`src/rtl/edge_event_arbiter_if.sv`:
```
// Valid/ready event port carrying the serialized edge events.
// The arbiter drives it as master and the event consumer uses it as slave.
interface edge_event_arbiter_if #(
    parameter int NUM_CH = 4
);
    localparam int CH_W = $clog2(NUM_CH);

    logic            evtValid;
    logic            evtReady;
    logic [CH_W-1:0] evtChannel;
    logic            evtRising;

    modport master (output evtValid, output evtChannel, output evtRising, input evtReady);
    modport slave  (input evtValid, input evtChannel, input evtRising, output evtReady);
endinterface

```
`src/rtl/edge_event_arbiter.sv`:
```
// Filters per-channel edge pulses into one-entry pending slots and serializes them
// round-robin onto a registered valid/ready event port, counting dropped events.
module edge_event_slot (
    input  logic       clock,
    input  logic       reset,
    input  logic       rise_i,
    input  logic       fall_i,
    input  logic       en_i,
    input  logic [1:0] mode_i,
    input  logic       grant_i,
    output logic       pend_o,
    output logic       rise_o,
    output logic [1:0] drop_o
);
    logic qual_r, qual_f, evt, busy;
    logic pend_q, rise_q;

    assign qual_r = en_i & rise_i & mode_i[0];
    assign qual_f = en_i & fall_i & mode_i[1];
    assign evt    = qual_r | qual_f;
    // A slot being granted this cycle is free for a new event.
    assign busy   = pend_q & ~grant_i;

    // Both edges at once: rising takes the slot, falling is always dropped.
    always_comb begin
        drop_o = 2'd0;
        if (qual_r & qual_f)
            drop_o = busy ? 2'd2 : 2'd1;
        else if (evt & busy)
            drop_o = 2'd1;
    end

    always_ff @(posedge clock or posedge reset) begin
        if (reset) begin
            pend_q <= 1'b0;
            rise_q <= 1'b0;
        end else if (!en_i) begin
            pend_q <= 1'b0;
        end else if (evt & ~busy) begin
            pend_q <= 1'b1;
            rise_q <= qual_r;
        end else if (grant_i) begin
            pend_q <= 1'b0;
        end
    end

    assign pend_o = pend_q;
    assign rise_o = rise_q;
endmodule

module edge_event_arbiter #(
    parameter int NUM_CH = 4,
    parameter int CNT_W  = 8
) (
    input  logic                  clock,
    input  logic                  reset,
    input  logic [NUM_CH-1:0]     risingEdge,
    input  logic [NUM_CH-1:0]     fallingEdge,
    input  logic [NUM_CH-1:0]     chEnable,
    input  logic [2*NUM_CH-1:0]   edgeMode,
    edge_event_arbiter_if.master  evt,
    output logic [NUM_CH-1:0]     pending,
    output logic [CNT_W-1:0]      overflowCount
);
    localparam int CH_W   = $clog2(NUM_CH);
    localparam int DSUM_W = $clog2(2*NUM_CH+1);
    localparam int SUM_W  = CNT_W + DSUM_W;
    localparam logic [CNT_W-1:0] CNT_MAX = '1;
    localparam logic [CH_W-1:0]  LAST_CH = CH_W'(NUM_CH-1);

    typedef enum logic {IDLE, HOLD} state_e;

    state_e                   state_q;
    logic                     valid_q, erise_q;
    logic [CH_W-1:0]          ech_q, rr_q;
    logic [CNT_W-1:0]         cnt_q, cnt_d;
    logic [NUM_CH-1:0]        rise_slot, req, grant;
    logic [NUM_CH-1:0][1:0]   drop;
    logic [CH_W-1:0]          gidx;
    logic                     gfound, do_grant;
    logic [DSUM_W-1:0]        drops;
    logic [SUM_W-1:0]         sum;

    for (genvar i = 0; i < NUM_CH; i++) begin : g_slot
        edge_event_slot u_slot (
            .clock   (clock),
            .reset   (reset),
            .rise_i  (risingEdge[i]),
            .fall_i  (fallingEdge[i]),
            .en_i    (chEnable[i]),
            .mode_i  (edgeMode[2*i+1:2*i]),
            .grant_i (grant[i]),
            .pend_o  (pending[i]),
            .rise_o  (rise_slot[i]),
            .drop_o  (drop[i])
        );
    end

    assign req = pending & chEnable;

    // Scan downward so the last hit written is the nearest channel at or after rr_q.
    always_comb begin
        logic [CH_W-1:0] idx;
        gidx   = '0;
        gfound = 1'b0;
        idx    = '0;
        for (int k = NUM_CH-1; k >= 0; k--) begin
            idx = CH_W'((int'(rr_q) + k) % NUM_CH);
            if (req[idx]) begin
                gidx   = idx;
                gfound = 1'b1;
            end
        end
    end

    assign do_grant = gfound & ((state_q == IDLE) | evt.evtReady);
    assign grant    = do_grant ? (NUM_CH'(1) << gidx) : '0;

    always_comb begin
        drops = '0;
        for (int i = 0; i < NUM_CH; i++)
            drops = drops + DSUM_W'(drop[i]);
        sum   = SUM_W'(cnt_q) + SUM_W'(drops);
        cnt_d = (sum > SUM_W'(CNT_MAX)) ? CNT_MAX : sum[CNT_W-1:0];
    end

    always_ff @(posedge clock or posedge reset) begin
        if (reset) begin
            state_q <= IDLE;
            valid_q <= 1'b0;
            ech_q   <= '0;
            erise_q <= 1'b0;
            rr_q    <= '0;
            cnt_q   <= '0;
        end else begin
            cnt_q <= cnt_d;
            case (state_q)
                IDLE, HOLD: begin
                    if (do_grant) begin
                        state_q <= HOLD;
                        valid_q <= 1'b1;
                        ech_q   <= gidx;
                        erise_q <= rise_slot[gidx];
                        rr_q    <= (gidx == LAST_CH) ? '0 : gidx + 1'b1;
                    end else if (state_q == HOLD && evt.evtReady) begin
                        state_q <= IDLE;
                        valid_q <= 1'b0;
                    end
                end
                default: state_q <= IDLE;
            endcase
        end
    end

    assign evt.evtValid   = valid_q;
    assign evt.evtChannel = ech_q;
    assign evt.evtRising  = erise_q;
    assign overflowCount  = cnt_q;
endmodule

```
`src/flat_wrapper.sv`:
```
// flat-port wrapper written by rule: the top's interface ports become plain ports
module edge_event_arbiter_flat 
#(
    parameter int NUM_CH = 4,
    parameter int CNT_W  = 8
)
  (clock, reset, risingEdge, fallingEdge, chEnable, edgeMode, pending, overflowCount, evt_evtValid, evt_evtChannel, evt_evtRising, evt_evtReady);
  edge_event_arbiter_if #(.NUM_CH(NUM_CH)) evt_i ();
  input  logic clock;
  input  logic reset;
  input  logic [NUM_CH-1:0] risingEdge;
  input  logic [NUM_CH-1:0] fallingEdge;
  input  logic [NUM_CH-1:0] chEnable;
  input  logic [2*NUM_CH-1:0] edgeMode;
  output logic [NUM_CH-1:0] pending;
  output logic [CNT_W-1:0] overflowCount;
  output wire logic [$bits(evt_i.evtValid)-1:0] evt_evtValid;
  output wire logic [$bits(evt_i.evtChannel)-1:0] evt_evtChannel;
  output wire logic [$bits(evt_i.evtRising)-1:0] evt_evtRising;
  input wire logic [$bits(evt_i.evtReady)-1:0] evt_evtReady;
  assign evt_evtValid = evt_i.evtValid;
  assign evt_evtChannel = evt_i.evtChannel;
  assign evt_evtRising = evt_i.evtRising;
  assign evt_i.evtReady = evt_evtReady;
  edge_event_arbiter #(.NUM_CH(NUM_CH), .CNT_W(CNT_W)) u_core (.clock(clock), .reset(reset), .risingEdge(risingEdge), .fallingEdge(fallingEdge), .chEnable(chEnable), .edgeMode(edgeMode), .evt(evt_i), .pending(pending), .overflowCount(overflowCount));
endmodule
```
`config.mk`:
```
export PLATFORM = ihp-sg13g2
export DESIGN_NAME = edge_event_arbiter_flat
export DESIGN_NICKNAME = d
export VERILOG_FILES = /design/src/rtl/edge_event_arbiter_if.sv /design/src/rtl/edge_event_arbiter.sv /design/src/flat_wrapper.sv
export SDC_FILE = /design/constraint.sdc
export NUM_CORES = 1
export LEC_CHECK = 0
export ABC_AREA = 1
export BUFFER_PORTS_ARGS = -buffer_cell sg13g2_buf_2
export CAP_MARGIN = 20
export CORE_UTILIZATION = 40
export DETAILED_ROUTE_END_ITERATION = 16
export HOLD_SLACK_MARGIN = 0.03
export MAX_ROUTING_LAYER = Metal4
export SYNTH_ARGS = -nofsm -noshare
export SYNTH_HDL_FRONTEND = slang
export SYNTH_SLANG_ARGS = --single-unit
```
`constraint.sdc`:
```
create_clock -name clock -period 3.3 [get_ports clock]
set_input_delay 0.66 -clock clock [delete_from_list [all_inputs] [get_ports clock]]
set_output_delay 0.66 -clock clock [all_outputs]
set_load 0.05 [all_outputs]
```
==> impl_metrics.tcl, run 1 <==
set metrics [dict create \
    place_congestion 0.5951 \
    fillers 455 \
    drv_fanout 0 \
    syn_nets 252 \
    fin_ws_ns 0.4648 \
    wl_metal2_microns 3147 \
    critical_path_required_ns 3.37 \
    drive_gt1_share_pct 24.54 \
    maxCapViolCount 0 \
    critical_path_class "in2reg" \
    clock-sinks 22 \
    worstHoldPathType "reg2reg" \
    r2r_start "u_core.rr_q[0]" \
    synth_comb_area_leader "simple AND/OR/NAND/NOR gates" \
    critPathMaxStageDelay_ns 0.21 \
    swShare_pct 37.80 \
    power.leakage_nw 245.6 \
    power_density_nw_per_um2 351.7 \
    grt_max_degree 9 \
    h-tree-depth 2 \
    power_switching_mw 0.4361 \
    rrSetupSlack_ns 0.54 \
    timing.setup.tns_ns 0 \
    seq_area_sq_um 1078 \
    worst_slew_pin_slew_ns 0.2332 \
    drc 0 \
    relSlewSlack_pct 90.70 \
    dieHeight_microns 119.8 \
    placed_area_sq_um 3197 \
    fmaxAchievable_mhz 352.7 \
    pwr-share-comb_pct 42.0 \
    synthXorXnorAreaFrac_pct 4.543 \
    hold_ws_ns 0.2938 \
    outcome "finished clean" \
    clkLatencyLatePin_ns 0.19 \
    synth-compound-area-share_pct 8.514 \
    yosysTopAreaCell "dfrbpq_1" \
    ir_drop_mv 3.051 \
    core_sq_um 7025 \
    clockBufferDepth 2 \
    cts_hold_buf 0 \
    port-buffer-count 38 \
    netlist_area_sq_um 2876 \
    setup_viol 0 \
    cts_resized 0 \
    die_w_microns 119.8 \
    nets 296 \
    syn_to_final_growth_pct 14.07 \
    grt_pass1_vias 1541 \
    cts_buffers 5 \
    finalMaxSlewViolations 0 \
    initial_core_util_pct 40.93 \
    num_antenna_cells 0 \
    wl_metal4_microns 52 \
    antenna_found_initial 0 \
    clkPwrFrac_pct 10.2 \
    yosys_warnings 1 \
    skew_ns 0.002931 \
    ys_types 24 \
    dp_slack_ns 0.3048 \
    cts_tree "done" \
    synth_simple_gate_area_share_pct 42.21 \
    tap_cells 0 \
    ys_seq_area_share_pct 37.48 \
    ant_nets 0 \
    synthTopCellsByArea "dfrbpq_1, nand2_1, nand3_1, nand2_2, inv_1" \
    layout_worst_path_cycle_share_pct 85.92 \
    multi_input_area_sq_um 1589 \
    vias 1518 \
    synth_mux_area_share_pct 0 \
    crit_slowest_cell "nand3_1" \
    hold_viol 0 \
    cp-start-kind "input pin" \
    gr-total-overflow 0 \
    rows 22 \
    ys_seq_elements 22 \
    dieArea_sq_um 14350 \
    syn_inst 229 \
    grt_use_total_pct 7.663 \
    place_hpwl_microns 4673 \
    critPathMostFrequentCell "nand2_2" \
    crit_fanout 6 \
    timing.final.crit_period_ns 2.835 \
    crit_arrival_ns 2.91 \
    grt_setup_unrepaired "false" \
    intPower_mw 0.7174 \
    wl_microns 5511 \
    avgSynthCellArea_sq_um 12.56 \
    clkTransAtPathRegs_ns 0.04 \
    worst_hold_startpoint "u_core.overflowCount[7]" \
    drtPass1Iterations 4 \
    cp-end-kind "register" \
    drt-initial-drc-count 75 \
    dr_wl_metal3_microns 2312 \
    fin_area_sq_um 3280 \
    top_level_ports 39 \
    wl_per_cell_microns 20.19 \
    cts_root_buffer "buf_4" \
    startpoint "chEnable[2]" \
    synth_top_area_share_pct 37.48 \
    via_per_inst 5.560 \
    postCtsSetupBuffers 0 \
    grt_pass1_wl_microns 8906 \
    pwr-share-seq_pct 47.8 \
]
[stage by stage]
step	cells	total power [mW]	utilization, %
after floorplan	229	0.9255	-
after global placement	266	1.044	45.51
after detailed placement	266	1.044	45.51
after CTS	273	1.164	46.69
after global routing	273	1.227	46.69
final	273	1.154	46.69
[cell type report]
| type | instances | area share (%) |
|---|---|---|
| clock inverter | 2 | 0.3319 |
| sequential | 22 | 32.85 |
| timing repair buffer | 42 | 11.39 |
| inverter | 26 | 4.757 |
| multi-input combinational | 176 | 48.45 |
| clock buffer | 5 | 2.212 |
[registers in the layout, indices dropped and copies added, names as in the netlist]
register and flops:
u_core.evt.evtRising 1, u_core.g_slot.u_slot.rise_o 4, u_core.overflowCount 8, u_core.g_slot.u_slot.pend_o 4
u_core.evt.evtChannel 2, u_core.rr_q 2, u_core.evt.evtValid 1
[cells in the mapped netlist]
cell type  instances
and3_1             1
nor2_2             4
nand2_2           16
inv_2              1
nand4_1            3
buf_8              1
nand2b_2           1
nand2_1           57
nand2b_1           4
a21oi_1            6
nor2b_1            4
inv_1             24
a22oi_1            3
nor2_1            12
buf_1              4
xor2_1             1
nand3_1           36
dfrbpq_1          22
inv_8              1
a21o_1             2
and2_1             4
xnor2_1            8
o21ai_1           13
a21oi_2            1
[cell families (layout without fill, tap and decap cells)]
family	after synthesis	in the layout
and+or+nand+nor	142	142
buffers and inverters	31	75
AOI/OAI and AO/OA	25	25
DFF	22	22
xor gates and xnor gates	9	9
[worst max-delay path, delay by kind of cell]
kind	cells	cell delay (ns)
and+or+nand+nor	25	1.87
buffers and inverters	2	0.14
AOI/OAI and AO/OA	1	0.14
xor gates and xnor gates	1	0.09
[worst paths after layout]
kind	endpoint	cells past startpoint
max in group asynchronous	u_core.g_slot[0].u_slot.pend_o	4
min	u_core.overflowCount[7]	1
min reg2reg	u_core.overflowCount[7]	1
min in group asynchronous	u_core.evt.evtChannel[1]	2
max reg2reg	u_core.overflowCount[1]	26
max	u_core.overflowCount[1]	29
[power groups by stage]
stage               sequential [mW]  combinational [mW]  clock [mW]
finish                        0.552               0.484       0.118
global route                  0.562               0.531       0.134
CTS                           0.553               0.489       0.122
detailed placement            0.558               0.486           0
global placement              0.556               0.488           0
floorplan                     0.643               0.283           0
[metal layers]
metal	global-route usage [%]	share of wire, %
Metal2	14.31	57
Metal4	0	0.94
Metal5	-	0
Metal3	8.437	42
[placed cells by master (no fill, tap or decap), drive strengths merged]
cell    Yosys  final
nand3      36     36
nand4       3      3
a21o        2      2
a21oi       7      7
nand2b      5      5
a22oi       3      3
and2        4      4
inv        26     28
nand2      73     73
dfrbpq     22     22
o21ai      13     13
xnor2       8      8
buf         5     47
and3        1      1
xor2        1      1
nor2       16     16
nor2b       4      4
(Power assumes the default switching activity.)
==> run 2: changes to the inputs <==
--- a/config.mk
+++ b/config.mk
@@ -14,4 +14,5 @@
 export MAX_ROUTING_LAYER = Metal4
 export SYNTH_ARGS = -nofsm -noshare
 export SYNTH_HDL_FRONTEND = slang
+export SYNTH_HIERARCHICAL = 1
 export SYNTH_SLANG_ARGS = --single-unit
==> run 2 against run 1 <==
Effect of this change:
- sequential share of layout area is 2.1 points lower
- global-route usage decreased by 0.64 points
- setup slack worse by 0.21 ns
- first-iteration DRC count decreased by 16%
- via count grew 0.33%
- clock power about the same
- clock-buffer cell count is the same
- area after synthesis increased by 5.6%
- cell count grew 4.8%
- combinational power up 42%
- register-to-register slack got worse by 0.13 ns
==> impl_metrics.tcl, run 2 <==
set metrics [dict create \
    outcome "finished clean" \
    fmaxAchievable_mhz 328.4 \
    antenna_found_initial 0 \
    path_buf_inv 7 \
    worst_slew_pin_slew_ns 0.2162 \
    wl_microns 5181 \
    crit_slowest_cell "xor2_1" \
    ant_nets 0 \
    wl_metal4_microns 36 \
    setup_viol 0 \
    dieArea_sq_um 14910 \
    place_congestion 0.6428 \
    top_level_ports 39 \
    reg2regPathDepth 30 \
    h-tree-depth 2 \
    skew_ns 0.003792 \
    timing.setup.tns_ns 0 \
    ys_seq_elements 22 \
    layout_worst_path_cycle_share_pct 92.26 \
    top_layer_used "Metal4" \
    wl_per_cell_microns 18.12 \
    dieHeight_microns 122.1 \
    intPower_mw 0.8370 \
    place_hpwl_microns 4355 \
    stdcell_count 286 \
    grt_pass1_vias 1546 \
    power_switching_mw 0.5659 \
    avgSynthCellArea_sq_um 12.81 \
    critical_path_required_ns 3.38 \
    via_per_inst 5.325 \
    clock-sinks 22 \
    final_cell_mix "nand2_1, inv_1, buf_2" \
    dr_wl_metal3_microns 2183 \
    ir_drop_mv 4.235 \
    ys_seq_area_share_pct 35.51 \
    finalMaxSlewViolations 0 \
    yosys_warnings 8 \
    drv_fanout 0 \
    vias 1523 \
    critPathTopFamily "simple AND/OR/NAND/NOR gates" \
    cp-end-kind "register" \
    total_power_mw 1.403 \
    worstHoldPathType "reg2reg" \
    cts_buffers 5 \
    grt_max_degree 9 \
    yosysTopAreaCell "dfrbpq_1" \
    r2r_start "u_core/rr_q[0]" \
    tap_cells 0 \
    netlist_area_sq_um 3035 \
    worst_hold_startpoint "u_core/evt.evtChannel[0]" \
    drt-initial-drc-count 63 \
    cts_root_buffer "buf_4" \
    fillers 451 \
    grt_pass1_wl_microns 8416 \
    clkPwrFrac_pct 8.2 \
    initial_core_util_pct 42.25 \
    critical_path_class "in2reg" \
    clkLatencyLatePin_ns 0.19 \
    grt_use_total_pct 7.020 \
    power.leakage_nw 246.4 \
    clockBufferDepth 2 \
    cp-start-kind "input pin" \
    syn_to_final_growth_pct 15.42 \
    r2r-end "u_core/overflowCount[6]" \
    port-buffer-count 38 \
    synth_commonest_cells "nand2_1, inv_1, nand2_2, dfrbpq_1, nand3_1" \
    synthTopCellsByArea "dfrbpq_1, nand2_1, nand2_2, inv_1, nand3_1" \
    final_common_cell "nand2_1" \
    whs_path_depth 2 \
    swShare_pct 40.33 \
    place_inst 277 \
    crit_fanout 7 \
    drive_gt1_share_pct 36.36 \
    drc 0 \
    pwr-share-comb_pct 49.1 \
    hold_viol 0 \
    power_density_nw_per_um2 400.5 \
    yosysMostFrequentCell "nand2_1" \
    timing.final.crit_period_ns 3.045 \
    crit_arrival_ns 3.12 \
    wl_metal2_microns 2961 \
    rrSetupSlack_ns 0.41 \
    synth_top_area_share_pct 35.51 \
    syn_nets 260 \
    critPathMaxStageDelay_ns 0.21 \
    drtPass1Iterations 4 \
    core_sq_um 7185 \
    relSlewSlack_pct 91.38 \
    ys_types 24 \
    synth_flop_cell "dfrbpq_1" \
    gr-total-overflow 0 \
    nets 309 \
    cts_tree "done" \
    largest_reg_flops 8 \
    min_to "u_core/evt.evtChannel[0]" \
    num_antenna_cells 0 \
    grt_setup_unrepaired "false" \
    rows 22 \
    maxCapViolCount 0 \
    die_w_microns 122.1 \
    clkTransAtPathRegs_ns 0.04 \
    pwr-share-seq_pct 42.7 \
    syn_inst 237 \
]
-- run 2: power by group through the flow --
stage | logic [mW] | registers, mW | clock network, mW
6_report | 0.688 | 0.599 | 0.116
5_1_grt | 0.754 | 0.614 | 0.129
2_1_floorplan | 0.405 | 0.721 | 0
3_3_place_gp | 0.680 | 0.603 | 0
4_1_cts | 0.683 | 0.602 | 0.120
3_5_place_dp | 0.679 | 0.606 | 0
-- run 2: cell families after synthesis --
family | count (synthesis) | synth area share, %
AOI/OAI and AO/OA | 29 | 10.16
xor gates and xnor gates | 11 | 5.260
buffers and inverters | 46 | 9.086
DFF | 22 | 35.51
and+or+nand+nor | 129 | 39.99
-- run 2: worst max path at each step --
stage                                   end         from  cells after the start  slack, ns
detailed placement  u_core/overflowCount[0]  chEnable[2]                     32       0.02
finish              u_core/overflowCount[6]  chEnable[2]                     30       0.26
floorplan           u_core/overflowCount[6]  chEnable[2]                     30       0.36
global route        u_core/overflowCount[6]  chEnable[0]                     33      0.003
global placement    u_core/overflowCount[6]  chEnable[2]                     30       0.05
CTS                 u_core/overflowCount[0]  chEnable[2]                     32       0.22
-- run 2: layout make-up --
class                      instances  area (sq um)  area share, %
clock buffer                       5         72.58          2.071
clock inverter                     2         10.89         0.3107
inverter                          44         248.6          7.095
multi-input combinational        169          1696          48.42
sequential                        22          1078          30.76
timing repair buffer              44         397.4          11.34
-- run 2: repair_timing --
action / in CTS / in global routing
setup buffers: 0 / 2
setup endpoints to repair: 0 / 8
hold buffers: 0 / 0
resized for setup: 0 / 5
-- run 2: metal layers --
metal / global-route usage [%] / up-vias
Metal4: 0 / 0
Metal1: - / 856
Metal5: - / -
Metal3: 7.878 / 18
Metal2: 12.93 / 649
-- run 2: tightest hold or removal path: stages (launching register included) --
cell and delay (ns):
dfrbpq_1 0.18, inv_1 0.03, a21oi_1 0.05
-- run 2: through the flow --
step | cell area, sq um | hold slack (ns) | setup slack, ns | utilization, %
final | 3504 | 0.2904 | 0.2553 | 48.76
after global placement | 3387 | 0.2819 | 0.04985 | 47.15
after CTS | 3471 | 0.2963 | 0.2167 | 48.31
after detailed placement | 3387 | 0.2824 | 0.01525 | 47.15
after global routing | 3504 | 0.3066 | 0.003356 | 48.76
after floorplan | 3035 | 0.2694 | 0.3594 | -
==> run 3: changes to the inputs <==
--- a/config.mk
+++ b/config.mk
@@ -11,7 +11,6 @@
 export CORE_UTILIZATION = 40
 export DETAILED_ROUTE_END_ITERATION = 16
 export HOLD_SLACK_MARGIN = 0.03
-export MAX_ROUTING_LAYER = Metal4
 export SYNTH_ARGS = -nofsm -noshare
 export SYNTH_HDL_FRONTEND = slang
 export SYNTH_HIERARCHICAL = 1
==> run 3 against run 2 <==
Effect of this change:
- flip-flop and latch count stayed put
- sequential power about the same
- core utilization is the same
- wire length barely moved
- cell count did not move
- die area unchanged
- via count shrank 0.39%
- clock skew grew 0.0017 ns
- setup slack is essentially flat
- non-clock buffer count is the same
==> impl_metrics.tcl, run 3 (synthesis gave the netlist of run 2 again) <==
set metrics [dict create \
    clkLatencyLatePin_ns 0.19 \
    r2r-end "u_core/overflowCount[6]" \
    seq_area_sq_um 1078 \
    worstHoldPathType "reg2reg" \
    drt-initial-drc-count 63 \
    relSlewSlack_pct 91.07 \
    tap_cells 0 \
    path_buf_inv 7 \
    timing.setup.tns_ns 0 \
    drive_gt1_share_pct 36.36 \
    die_w_microns 122.1 \
    critical_path_class "in2reg" \
    power.leakage_nw 246.4 \
    syn_to_final_growth_pct 15.42 \
    reg2regPathDepth 30 \
    critPathTopFamily "simple AND/OR/NAND/NOR gates" \
    cp-start-kind "input pin" \
    h-tree-depth 2 \
    grt_use_total_pct 5.056 \
    clock-sinks 22 \
    cts_buffers 5 \
    rrSetupSlack_ns 0.41 \
    power_density_nw_per_um2 400.9 \
    gr-total-overflow 0 \
    wl_per_cell_microns 18.13 \
    crit_slowest_cell "xor2_1" \
    final_common_cell "nand2_1" \
    initial_core_util_pct 42.25 \
    fillers 451 \
    grt_max_degree 9 \
    cts_tree "done" \
    multi_input_area_sq_um 1696 \
    critical_path_required_ns 3.38 \
    skew_ns 0.005514 \
    place_hpwl_microns 4355 \
    top_level_ports 39 \
    cts_root_buffer "buf_4" \
    largest_reg_flops 8 \
    critPathMaxStageDelay_ns 0.21 \
    vias 1517 \
    path_depth 30 \
    antenna_found_initial 0 \
    port-buffer-count 38 \
    r2r_start "u_core/rr_q[0]" \
    cp-end-kind "register" \
    place_congestion 0.5172 \
    crit_fanout 7 \
    hold_viol 0 \
    num_antenna_cells 0 \
    rows 22 \
    ir_drop_mv 4.233 \
    drtPass1Iterations 4 \
    crit_path_end "u_core/overflowCount[6]" \
    nets 309 \
    worst_slew_pin_slew_ns 0.2239 \
    crit_arrival_ns 3.12 \
    outcome "finished clean" \
    grt_pass1_vias 1541 \
    clockBufferDepth 2 \
    maxCapViolCount 0 \
    fmaxAchievable_mhz 328.5 \
    startpoint "chEnable[2]" \
    drc 0 \
    ant_nets 0 \
    dieArea_sq_um 14910 \
    via_per_inst 5.304 \
    core_sq_um 7185 \
    layout_worst_path_cycle_share_pct 92.26 \
    grt_pass1_wl_microns 8409 \
    grt_setup_unrepaired "false" \
    setup_viol 0 \
    final_cell_mix "nand2_1, inv_1, buf_2" \
    dieHeight_microns 122.1 \
    finalMaxSlewViolations 0 \
    clkTransAtPathRegs_ns 0.04 \
    drv_fanout 0 \
    timing.final.crit_period_ns 3.045 \
    post-route-util_pct 48.76 \
    wl_microns 5184 \
]
## run 3: cell counts in the layout (fill, tap and decap cells not counted)
Identical to the previous run, type by type.
## run 3: per-layer routing
metal	part of all wire (%)	GRT usage (%)	routed length [microns]	vias to the layer above
Metal1	-	-	-	855
Metal2	57	12.93	2962	649
Metal5	0	0	0	-
Metal4	0.68	0	35	0
Metal3	42	7.878	2186	13
## run 3: worst reg2reg max path: cells and delay by family (launching register included)
kind / cells / stage delay [ns]
AOI/OAI and AO/OA: 2 / 0.14
xor gates and xnor gates: 2 / 0.36
buffers and inverters: 7 / 0.60
DFF: 1 / 0.26
and+or+nand+nor: 19 / 1.43
## run 3: layout make-up
cell class / count / share of cell area [%]
inverters: 44 / 7.095
repair buffers: 44 / 11.34
flip-flops and latches: 22 / 30.76
clock buffers: 5 / 2.071
multi-input cells: 169 / 48.42
clock inverters: 2 / 0.3107
## run 3: metrics by stage
step / setup WS [ns] / instances / hold slack, ns / area (sq um) / total power [mW]
after global routing: 0.003395 / 286 / 0.3066 / 3504 / 1.497
after detailed placement: 0.01525 / 277 / 0.2824 / 3387 / 1.284
after global placement: 0.04985 / 277 / 0.2819 / 3387 / 1.283
final: 0.2554 / 286 / 0.2904 / 3504 / 1.404
after floorplan: 0.3594 / 237 / 0.2694 / 3035 / 1.126
after CTS: 0.2167 / 284 / 0.2963 / 3471 / 1.405
## run 3: how the worst min path moves through the flow
stage                                               from                              to  slack [ns]  cells after the start
after floorplan           u_core/g_slot[1].u_slot/rise_o  u_core/g_slot[1].u_slot/rise_o        0.27                      2
after global routing      u_core/g_slot[2].u_slot/rise_o  u_core/g_slot[2].u_slot/rise_o        0.31                      2
final                           u_core/evt.evtChannel[0]        u_core/evt.evtChannel[0]        0.29                      2
after detailed placement  u_core/g_slot[2].u_slot/rise_o  u_core/g_slot[2].u_slot/rise_o        0.28                      2
after CTS                 u_core/g_slot[2].u_slot/rise_o  u_core/g_slot[2].u_slot/rise_o        0.30                      2
after global placement    u_core/g_slot[2].u_slot/rise_o  u_core/g_slot[2].u_slot/rise_o        0.28                      2
## run 3: repair_timing
| action | CTS | global route |
|---|---|---|
| setup buffers | 0 | 2 |
| setup endpoints to repair | 0 | 8 |
| hold buffers | 0 | 0 |
| gates resized for setup | 0 | 5 |
## run 3: report_power, final
part,switching [mW],internal [mW],total [mW]
sequential,0.0682,0.531,0.599
combinational,0.440,0.249,0.689
clock,0.0588,0.0576,0.117
total,0.567,0.837,1.40
